### src/rtl/if_id_pipe_reg.sv
// IF/ID pipeline register: captures fetch PC/instruction, inserts redirect and fusion bubbles, holds on stall.
// Optional performance counters are built only when PERF_CNT_EN is defined.
module if_id_pipe_reg #(
  parameter int              XLEN        = 32,
  parameter int              FLUSH_DEPTH = 2,
  parameter logic [XLEN-1:0] NOP_INSTR   = XLEN'(32'h00000013),
  parameter logic [XLEN-1:0] KILL_INSTR  = XLEN'(32'h00000000)
) (
  input  logic            clk,
  input  logic            rst,
  input  logic [XLEN-1:0] pc_in,
  input  logic [XLEN-1:0] instr_in,
  input  logic            jump,
  input  logic            branch_taken,
  input  logic            jalr,
  input  logic            stall,
  input  logic            fuse_flush,
  output logic [XLEN-1:0] pc_out,
  output logic [XLEN-1:0] instr_out,
  output logic            valid_out,
  output logic            flushing,
  output logic [31:0]     flush_cnt,
  output logic [31:0]     stall_cnt
);

  localparam int CNT_W = (FLUSH_DEPTH > 0) ? $clog2(FLUSH_DEPTH + 1) : 1;

  typedef enum logic {IDLE, FLUSH} state_t;

  state_t                state_q, state_d;
  logic [CNT_W-1:0]      cnt_q, cnt_d;
  logic [XLEN-1:0]       pc_q, pc_d;
  logic [XLEN-1:0]       instr_q, instr_d;
  logic                  valid_q, valid_d;
  logic                  redirect;

  assign redirect = jump | branch_taken | jalr;

  always_ff @(posedge clk or negedge rst) begin
    if (!rst) begin
      state_q <= IDLE;
      cnt_q   <= '0;
      pc_q    <= '0;
      instr_q <= KILL_INSTR;
      valid_q <= 1'b0;
    end else begin
      state_q <= state_d;
      cnt_q   <= cnt_d;
      pc_q    <= pc_d;
      instr_q <= instr_d;
      valid_q <= valid_d;
    end
  end

  always_comb begin
    state_d = state_q;
    cnt_d   = cnt_q;
    pc_d    = pc_q;
    instr_d = instr_q;
    valid_d = valid_q;
    if (redirect) begin
      pc_d    = '0;
      instr_d = KILL_INSTR;
      valid_d = 1'b0;
      // A redirect during FLUSH reloads the count, extending the bubble window.
      if (FLUSH_DEPTH > 0) begin
        state_d = FLUSH;
        cnt_d   = CNT_W'(FLUSH_DEPTH);
      end
    end else if (state_q == FLUSH) begin
      pc_d    = '0;
      instr_d = KILL_INSTR;
      valid_d = 1'b0;
      cnt_d   = cnt_q - CNT_W'(1);
      if (cnt_q == CNT_W'(1)) state_d = IDLE;
    end else if (fuse_flush) begin
      pc_d    = '0;
      instr_d = NOP_INSTR;
      valid_d = 1'b0;
    end else if (!stall) begin
      pc_d    = pc_in;
      instr_d = instr_in;
      valid_d = 1'b1;
    end
  end

  assign pc_out    = pc_q;
  assign instr_out = instr_q;
  assign valid_out = valid_q;
  assign flushing  = (state_q == FLUSH);

`ifdef PERF_CNT_EN
  logic [31:0] flush_cnt_q;
  logic [31:0] stall_cnt_q;
  logic        stall_hold;

  // Only a genuine hold counts; stalls masked by redirect, FLUSH or fusion do not.
  assign stall_hold = stall & ~redirect & ~fuse_flush & (state_q == IDLE);

  always_ff @(posedge clk or negedge rst) begin
    if (!rst) begin
      flush_cnt_q <= '0;
      stall_cnt_q <= '0;
    end else begin
      if (redirect && (flush_cnt_q != 32'hFFFFFFFF))
        flush_cnt_q <= flush_cnt_q + 32'd1;
      if (stall_hold && (stall_cnt_q != 32'hFFFFFFFF))
        stall_cnt_q <= stall_cnt_q + 32'd1;
    end
  end

  assign flush_cnt = flush_cnt_q;
  assign stall_cnt = stall_cnt_q;
`else
  assign flush_cnt = 32'd0;
  assign stall_cnt = 32'd0;
`endif

endmodule
### config.mk
export PLATFORM = asap7
export DESIGN_NAME = if_id_pipe_reg
export DESIGN_NICKNAME = d
export VERILOG_FILES = /design/src/rtl/if_id_pipe_reg.sv
export SDC_FILE = /design/constraint.sdc
export NUM_CORES = 1
export LEC_CHECK = 0
export ABC_CLOCK_PERIOD_IN_PS = 180
export BUFFER_PORTS_ARGS = -buffer_cell BUFx4_ASAP7_75t_R
export CORE_AREA = 0.5 0.5 11.2 11.4
export CORNER = BC
export CTS_CLUSTER_DIAMETER = 8
export DETAILED_ROUTE_END_ITERATION = 8
export DIE_AREA = 0 0 11.7 11.9
export PLACE_DENSITY = 0.85
export SYNTH_ARGS = -nofsm -noshare
export SYNTH_HDL_FRONTEND = slang
export SYNTH_SLANG_ARGS = --single-unit
### constraint.sdc
# times in ps, capacitances in fF
create_clock -name clk -period 180 [get_ports clk]
set_clock_uncertainty 10 [all_clocks]
set_input_delay 18 -clock clk [delete_from_list [all_inputs] [get_ports clk]]
set_output_delay 18 -clock clk [all_outputs]
set_load 10 [all_outputs]
==> results of run 1 <==
==> cell families after synthesis <==
kind of cell	after synthesis	share of synthesized area (%)
flops	68	47.2
buf+inv	154	17.8
simple gates	130	21.2
compound gates	71	13.3
xor+xnor	1	0.294
other cells	2	0.160
==> worst max-delay path, stage by stage, from the launching register on <==
cell         delay (ps)
DFFASRHQNx1          43
BUFx3                19
INVx1                 9
BUFx4                26
==> layout make-up <==
type | count | area [sq um]
Fill cell | 546 | 37.0
Sequential cell | 68 | 25.8
Timing Repair Buffer | 217 | 20.1
Multi-Input combinational cell | 202 | 19.0
Tie cell | 132 | 5.77
Inverter | 70 | 3.06
Tap cell | 80 | 2.33
Clock buffer | 16 | 1.90
==> per-layer routing <==
metal	share of wire, %	vias up
M3	50	340
M5	6.1	0
M4	12	122
M2	31	2067
M1	-	1616
M6	0	0
M7	0	-
==> through the flow <==
| step | instances | utilization (%) | power, mW |
|---|---|---|---|
| final | 785 | 67.8 | 1.03 |
| after floorplan | 556 | - | 0.526 |
| after detailed placement | 695 | 61.5 | 0.564 |
| after global routing | 785 | 67.8 | 1.06 |
| after global placement | 695 | 61.5 | 0.564 |
| after CTS | 785 | 67.8 | 1.04 |
==> power breakdown <==
part / internal [mW] / switching [mW] / total (mW)
Combinational: 0.103 / 0.177 / 0.280
Clock: 0.252 / 0.189 / 0.440
Sequential: 0.312 / 0.000675 / 0.312
==> worst max-delay path by stage <==
stage,from,to,slack (ps),cells after the start
detailed placement,stall,pc_out[17],24,5
global route,flushing,flushing,3,3
global placement,stall,pc_out[30],26,5
CTS,flushing,flushing,8,3
floorplan,flushing,valid_out,34,4
finish,flushing,flushing,8,3
==> state kept, by name, indices dropped and copies added (netlist names) <==
| name | flops |
|---|---|
| cnt_q | 2 |
| flushing | 1 |
| instr_out | 32 |
| pc_out | 32 |
| valid_out | 1 |
==> layout by cell type, fill, tap and decap left out, types with 2 or more instances in the layout <==
cell / Yosys / final
BUFx4: 0 / 145
AND2x2: 122 / 122
BUFx2: 76 / 77
INVx1: 70 / 70
OA21x2: 68 / 68
DFFASRHQNx1: 68 / 68
TIEHIx1: 1 / 68
TIELOx1: 1 / 64
NAND2x1: 4 / 4
BUFx3: 1 / 4
BUFx8: 0 / 3
BUFx6f: 7 / 3
AND3x1: 2 / 2
==> impl_metrics.toml, run 1 <==
[routing]
via_count = 4145
m2_length_um = 344
wire_per_inst_um = 1.39
firstDrtPassIters = 3
drc = 0
antenna_left = 0
wl_m4_um = 132
viasPerCell = 5.28
drtIter0Drc = 64
routed-wl-m3_um = 549
routed_wl_mm = 1.09

[logic_synthesis]
async_flop_share_pct = 100
synth_common_cells = "AND2x2 (122), BUFx2 (76), INVx1 (70)"
ys_ff_latch = 68
synth_flop_cell = "DFFASRHQNx1"
yosysMostFrequentCell = "AND2x2"
ys_top_cells_by_area = "DFFASRHQNx1 (47%), AND2x2 (20%), OA21x2 (13%)"
syn_area_sq_um = 54.6
yosysTopAreaCell = "DFFASRHQNx1"
synth_top_area_share_pct = 47.2
ys_types = 17
syn_area_per_cell_sq_um = 0.128
ys_seq_area_share_pct = 47.2
syn_inst = 426
ys_warn_count = 1

[timing]
fin_setup_tns_ps = 0
rsz0062_at_grt = "false"
fin_hold_ws_ps = 3.21
fin_ws_ps = 7.92
fin_crit_ps = 172
maxSlewHeadroom_pct = 59.6
finalHoldViolations = 0
fmax_mhz = 5810
slew_viol_final = 0
tightestPinTransition_ps = 129
finalSetupViolCount = 0
fin_crit_sh_pct = 95.6

[clocking]
cts_setup_buffers = 0
cts_root_buf = "BUFx4"
holdBufCountCts = 74
post_cts_resized = 0
clk_latency_ps = 46
path_clk_slew_ps = 16
clock_path_buffers = 2
cts_htree_levels = 3
numCtsBuffers = 9
clock-sinks = 68
cts_tree = "done"

[status]
status = "complete, no violations"

[floorplan]
die_y_um = 11.9
pin_count = 201
die_area_sq_um = 139
die_w_um = 11.7
start_util_pct = 47.5
core_area_sq_um = 115
num_rows = 40

[grt]
use_m4_pct = 4.29
grt_max_degree = 59
grt_pass1_vias = 4173
grtUsageTotal_pct = 9.88
m3_usage_pct = 20.9
grtUsagem2_pct = 19.9
grt-busiest-layer = "M3"
grt-ovfl-total = 0
grt_pass1_wl_mm = 1.76

[setup_path]
crit_type = "reg -> out"
r2r_cells = 3
critical_path.endpoint_type = "primary output"
cp.arrival_ps = 144
r2r_end = "pc_out[31]"
reg2reg_from = "flushing"
crit_path_max_fanout = 5
start_kind = "flop"
reg2reg_slack_ps = 24
critPathRequiredTime_ps = 152

[cells_and_area]
drive_gt1_share_pct = 60.6
fin_nets = 771
antenna_cells = 0
area_growth_pct = 42.7
design_area_sq_um = 77.9

[hold_path]
hp-class = "in -> async"

[job]
maxCapViolations = 0

[power_and_ir_drop]
peakVddDrop_mv = 7.42
pwr_density_cell_mw_per_mm2 = 13300
leakagePower_nw = 45.1

[placement]
gp_congestion = 0.555
dp_slack_ps = 23.9
portBuffers = 136
placed_cell_area_sq_um = 70.6
hpwl_um = 772
(Power assumes the default switching activity.)
==> inputs of run 2 (changes only) <==
--- a/config.mk
+++ b/config.mk
@@ -7,12 +7,13 @@
 export LEC_CHECK = 0
 export ABC_CLOCK_PERIOD_IN_PS = 180
 export BUFFER_PORTS_ARGS = -buffer_cell BUFx4_ASAP7_75t_R
-export CORE_AREA = 0.5 0.5 11.2 11.4
+export CORE_AREA = 2 2 12.7 12.9
 export CORNER = BC
 export CTS_CLUSTER_DIAMETER = 8
 export DETAILED_ROUTE_END_ITERATION = 8
-export DIE_AREA = 0 0 11.7 11.9
+export DIE_AREA = 0 0 14.7 14.9
 export PLACE_DENSITY = 0.85
+export RECOVER_POWER = 25
 export SYNTH_ARGS = -nofsm -noshare
 export SYNTH_HDL_FRONTEND = slang
 export SYNTH_SLANG_ARGS = --single-unit
==> run 2 against run 1 <==
Against the previous run:
- sequential power about the same
- non-clock buffer count unchanged
- global-route usage decreased by 2.0 points
- utilization increased by 1.5 points
- first-iteration DRC count increased by 27%
- largest cell class unchanged
- total power about the same
==> impl_metrics.toml, run 2 (synthesis results as in run 1) <==
[clocking]
cts_htree_levels = 3
clk_latency_ps = 46
cts_root_buf = "BUFx4"
clock-sinks = 68
clock_path_buffers = 2
cts_setup_buffers = 0
path_clk_slew_ps = 16
numCtsBuffers = 9
cts_tree = "done"

[floorplan]
core_area_sq_um = 112
die_y_um = 14.9
pin_count = 201
die_area_sq_um = 219
die_w_um = 14.7
start_util_pct = 48.7
num_rows = 39

[status]
status = "complete, no violations"

[placement]
gp_congestion = 0.542
portBuffers = 136
place_inst = 692
hpwl_mm = 1.08

[timing]
fin_crit_sh_pct = 96.4
slew_viol_final = 0
rsz0062_at_grt = "false"
fin_setup_tns_ps = 0
maxSlewHeadroom_pct = 43.7
fmax_mhz = 5760
fin_crit_ps = 174
finalHoldViolations = 0
tightestPinTransition_ps = 180
finalSetupViolCount = 0

[cells_and_area]
area_growth_pct = 42.3
fill_cells = 544
layout_commonest_cell = "BUFx4"
antenna_cells = 0
fin_nets = 771
layout.cells.non_filler = 783
drive_gt1_share_pct = 60.6
final_cell_mix = "BUFx4 (144), AND2x2 (122), BUFx2 (79)"

[setup_path]
cp.arrival_ps = 146
cp_num_buf_inv = 3
start_kind = "flop"
critPathRequiredTime_ps = 152
crit_path_max_fanout = 5
crit_path_start = "flushing"
reg2reg_slack_ps = 11
r2r_cells = 3
cp_cell_sequence = "BUFx3 -> INVx1 -> BUFx4"
critical_path.endpoint_type = "primary output"
crit_slowest_cell = "DFFASRHQNx1"
reg2reg_from = "flushing"
path_depth = 3
r2r_end = "pc_out[0]"
crit_type = "reg -> out"
crit_family = "buffers and inverters"
cpPeakStageDelay_ps = 44

[grt]
grt_max_degree = 63
grt_pass1_vias = 4186
grt-ovfl-total = 0
grt_pass1_wl_mm = 2.23
grtUsageTotal_pct = 7.91

[hold_path]
whs_path_depth = 4
hp-start = "branch_taken"
hp-class = "in -> reg"
hold_path_end = "instr_out[1]"

[routing]
routed_wl_mm = 1.44
drtIter0Drc = 81
drc = 0
firstDrtPassIters = 3
wire_per_inst_um = 1.84
antenna_left = 0
via_count = 4182
viasPerCell = 5.34

[power_and_ir_drop]
pwr_density_cell_mw_per_mm2 = 13300
peakVddDrop_mv = 6.80
leakagePower_nw = 44.8

[job]
maxCapViolations = 0
run 2: cell count changes in the layout (fill, tap and decap cells not counted):
| cell | change |
|---|---|
| BUFx4 | -1 |
| BUFx2 | +2 |
| BUFx3 | +1 |
| BUFx6f | -2 |
run 2: worst max-delay path by stage:
stage / to
after floorplan: valid_out
after global placement: pc_out[0]
after detailed placement: pc_out[0]
after CTS: flushing
after global routing: flushing
final: flushing
run 2: area by class of cell:
type                            count  area (sq um)  share of cell area (%)
Clock buffer                       16          1.90                    2.44
Inverter                           70          3.06                    3.94
Multi-Input combinational cell    202          19.0                    24.5
Sequential cell                    68          25.8                    33.2
Tap cell                           78          2.27                    2.93
Tie cell                          132          5.77                    7.43
Timing Repair Buffer              217          19.9                    25.6
run 2: worst min-delay path, delay by kind of cell:
family,cells,cell delay [ps]
compound gates,1,12
buf+inv,1,16
simple gates,2,27
run 2: metrics by stage:
stage	hold slack [ps]	util (%)	setup WS, ps	instance area (sq um)	total power [mW]
2_1_floorplan	-8.90	-	34.0	60.3	0.526
3_3_place_gp	31.4	62.8	19.1	70.3	0.562
3_5_place_dp	31.9	62.8	15.6	70.3	0.563
4_1_cts	1.45	69.3	5.46	77.6	1.04
5_1_grt	2.23	69.3	1.87	77.7	1.07
6_report	4.49	69.3	6.44	77.7	1.03
run 2: power by group:
| group | switching, mW | internal, mW |
|---|---|---|
| sequential | 0.000704 | 0.312 |
| combinational | 0.178 | 0.102 |
| clock | 0.188 | 0.251 |
run 2: layer usage:
layer	wire, um	GRT usage, %	vias to the layer above
M7	0	0	-
M6	0	0	0
M5	128	4.61	0
M4	208	4.48	124
M3	646	15.0	347
M2	456	15.1	2096
M1	-	-	1615
run 2: what timing repair did:
action / 4_1_cts / 5_1_grt
resized for setup: 0 / 0
hold buffers: 74 / 1
hold endpoints to repair: 134 / 2
setup endpoints to repair: 0 / 0
==> inputs of run 3 (changes only) <==
==> config.mk (replaced) <==
export PLATFORM = asap7
export DESIGN_NAME = if_id_pipe_reg
export DESIGN_NICKNAME = d
export VERILOG_FILES = /design/src/rtl/if_id_pipe_reg.sv
export SDC_FILE = /design/constraint.sdc
export NUM_CORES = 1
export LEC_CHECK = 0
export ABC_AREA = 1
export ABC_CLOCK_PERIOD_IN_PS = 150
export BUFFER_PORTS_ARGS = -buffer_cell BUFx4_ASAP7_75t_R
export CORE_AREA = 2 2 13.6 13.8
export CORNER = BC
export CTS_CLUSTER_DIAMETER = 8
export DETAILED_ROUTE_END_ITERATION = 8
export DIE_AREA = 0 0 15.6 15.8
export PLACE_DENSITY = 0.81
export RECOVER_POWER = 25
export SYNTH_ARGS = -nofsm -noshare
export SYNTH_HDL_FRONTEND = slang
export SYNTH_SLANG_ARGS = --single-unit
==> constraint.sdc (replaced) <==
# times in ps, capacitances in fF
create_clock -name clk -period 150 [get_ports clk]
set_clock_uncertainty 10 [all_clocks]
set_input_delay 15 -clock clk [delete_from_list [all_inputs] [get_ports clk]]
set_output_delay 15 -clock clk [all_outputs]
set_load 10 [all_outputs]
==> run 3 against run 2 <==
Against the previous run:
- the run now ends with setup timing unresolved
- combinational power up 34%
- register-to-register slack worse by 29 ps
- clock power up 22%
- area after synthesis increased by 8.6%
- critical endpoint is now pc_out[17]
- largest cell class is now buffers
- largest power group unchanged
==> impl_metrics.toml, run 3 <==
[status]
status = "finished with violations"
violations = "setup timing"

[logic_synthesis]
ys_warn_count = 1
syn_area_per_cell_sq_um = 0.135
yosysTopAreaCell = "DFFASRHQNx1"
synth_comb_area_leader = "simple AND/OR/NAND/NOR gates"
synth-compound-area-share_pct = 9.52
synthAdderAreaFrac_pct = 0
synthSimpleGateAreaFrac_pct = 27.9
synth_xor_area_share_pct = 0.271
ys_types = 25
ys_ff_latch = 68
syn_inst = 438
synth_top_area_share_pct = 43.5
async_flop_share_pct = 100
ys_top_cells_by_area = "DFFASRHQNx1 (43%), AND2x4 (12%), NOR2x1 (10%)"
ys_seq_area_share_pct = 43.5
synth_common_cells = "BUFx2 (69), DFFASRHQNx1 (68), NOR2x1 (68)"
yosysMostFrequentCell = "BUFx2"
synth_flop_cell = "DFFASRHQNx1"
syn_area_sq_um = 59.3

[clocking]
clk_latency_ps = 46
clock_path_buffers = 2
cts_htree_levels = 3
path_clk_slew_ps = 16
cts_root_buf = "BUFx4"
clock-sinks = 68
cts_tree = "done"
numCtsBuffers = 9

[cells_and_area]
fill_cells = 552
area_growth_pct = 61.3
drive_gt1_share_pct = 51.4
layout_commonest_cell = "BUFx2"
seq_area_sq_um = 25.8
final_cell_mix = "BUFx2 (119), BUFx3 (83), BUFx4 (79)"
fin_nets = 910
antenna_cells = 0
multi_input_area_sq_um = 22.3

[power_and_ir_drop]
pwr_density_cell_mw_per_mm2 = 13500
peakVddDrop_mv = 7.56
leakagePower_nw = 65.4

[timing]
tightestPinTransition_ps = 94.1
fin_ws_ps = -17.6
fin_crit_sh_pct = 112
rsz0062_at_grt = "true"
fin_crit_ps = 168
finalHoldViolations = 0
maxSlewHeadroom_pct = 70.6
fin_setup_tns_ps = -916
finalSetupViolCount = 66
fmax_mhz = 5970
slew_viol_final = 0

[hold_path]
hp-class = "in -> reg"

[routing]
viasPerCell = 5.41
firstDrtPassIters = 4
drc = 0
wl_m4_um = 179
m2_length_um = 552
via_count = 5024
antenna_left = 0
routed_wl_mm = 1.80
wire_per_inst_um = 1.94
routed-wl-m3_um = 922
drtIter0Drc = 125

[floorplan]
start_util_pct = 44.4
pin_count = 201
num_rows = 43
core_area_sq_um = 134
die_w_um = 15.6
die_area_sq_um = 246
die_y_um = 15.8

[placement]
hpwl_mm = 1.15
dp_slack_ps = -8.37
gp_congestion = 0.550
portBuffers = 136

[setup_path]
critical_path.endpoint_type = "flop"
critPathRequiredTime_ps = 171
cp.arrival_ps = 189
crit_path_max_fanout = 19
start_kind = "flop"
crit_type = "reg -> reg"

[grt]
grt_pass1_vias = 4918
use_m4_pct = 3.46
grt_pass1_wl_mm = 2.59
grt-ovfl-total = 0
grt_max_degree = 32
grt-busiest-layer = "M3"
grtUsageTotal_pct = 8.22
grtUsagem2_pct = 15.4
m3_usage_pct = 17.8

[job]
maxCapViolations = 0
-- run 3: per-stage QoR --
| step | instances | cell area (sq um) | power (mW) | hold WS [ps] | util (%) |
|---|---|---|---|---|---|
| after floorplan | 568 | 65.0 | 0.643 | -11.9 | - |
| after global placement | 721 | 75.4 | 0.688 | 16.0 | 56.5 |
| after detailed placement | 721 | 75.4 | 0.689 | 16.2 | 56.5 |
| after CTS | 892 | 90.7 | 1.28 | 0.0321 | 67.9 |
| after global routing | 929 | 95.6 | 1.33 | 0.165 | 71.6 |
| final | 929 | 95.6 | 1.29 | 1.50 | 71.6 |
-- run 3: timing repair --
item                                    4_1_cts  5_1_grt
hold buffers                                104       11
setup buffers                                52       26
pin swaps                                     1        1
endpoints found under the setup margin      130      129
endpoints found under the hold margin       126       11
gates resized for setup                      65       71
-- run 3: final cells by class --
cell class | count | area share (%)
Tap cell | 86 | 2.62
Multi-Input combinational cell | 213 | 23.4
Sequential cell | 68 | 27.0
Timing Repair Buffer | 345 | 35.7
Clock buffer | 15 | 1.97
Tie cell | 132 | 6.04
Inverter | 70 | 3.38
-- run 3: logic make-up (layout without fill, tap and decap cells) --
logic type                Yosys count  in the layout
buffers and inverters             155            430
AOI/OAI and AO/OA                  64             64
other                               2            132
xor gates and xnor gates            1              1
and+or+nand+nor                   148            148
DFF                                68             68
-- run 3: metal layers --
metal	vias to the layer above	share of wire (%)
M1	1901	-
M2	2607	31
M3	386	51
M4	130	9.9
M5	0	8.1
M6	0	0
M7	-	0
-- run 3: power breakdown --
group | leakage [nW] | switching, mW | internal, mW
clock | 1.53 | 0.230 | 0.308
combinational | 57.0 | 0.241 | 0.137
sequential | 6.81 | 0.00119 | 0.374
-- run 3: worst max-delay path: stages (launching register included) --
cell and delay (ps):
DFFASRHQNx1 53, INVx5 9, NOR2x2 10, INVx3 6
NOR2x2 19, BUFx12f 21, AND2x4 17
-- run 3: final timing paths --
kind | startpoint | endpoint | slack [ps] | cells after the start
worst max-delay path | flushing | pc_out[17] | -18 | 6
worst min-delay path | instr_in[19] | instr_out[19] | 1 | 4
worst max register to register | flushing | pc_out[17] | -18 | 6
worst min register to register | valid_out | valid_out | 42 | 2
max in group asynchronous | rst | pc_out[18] | 80 | 5
min in group asynchronous | rst | cnt_q[1] | 21 | 5
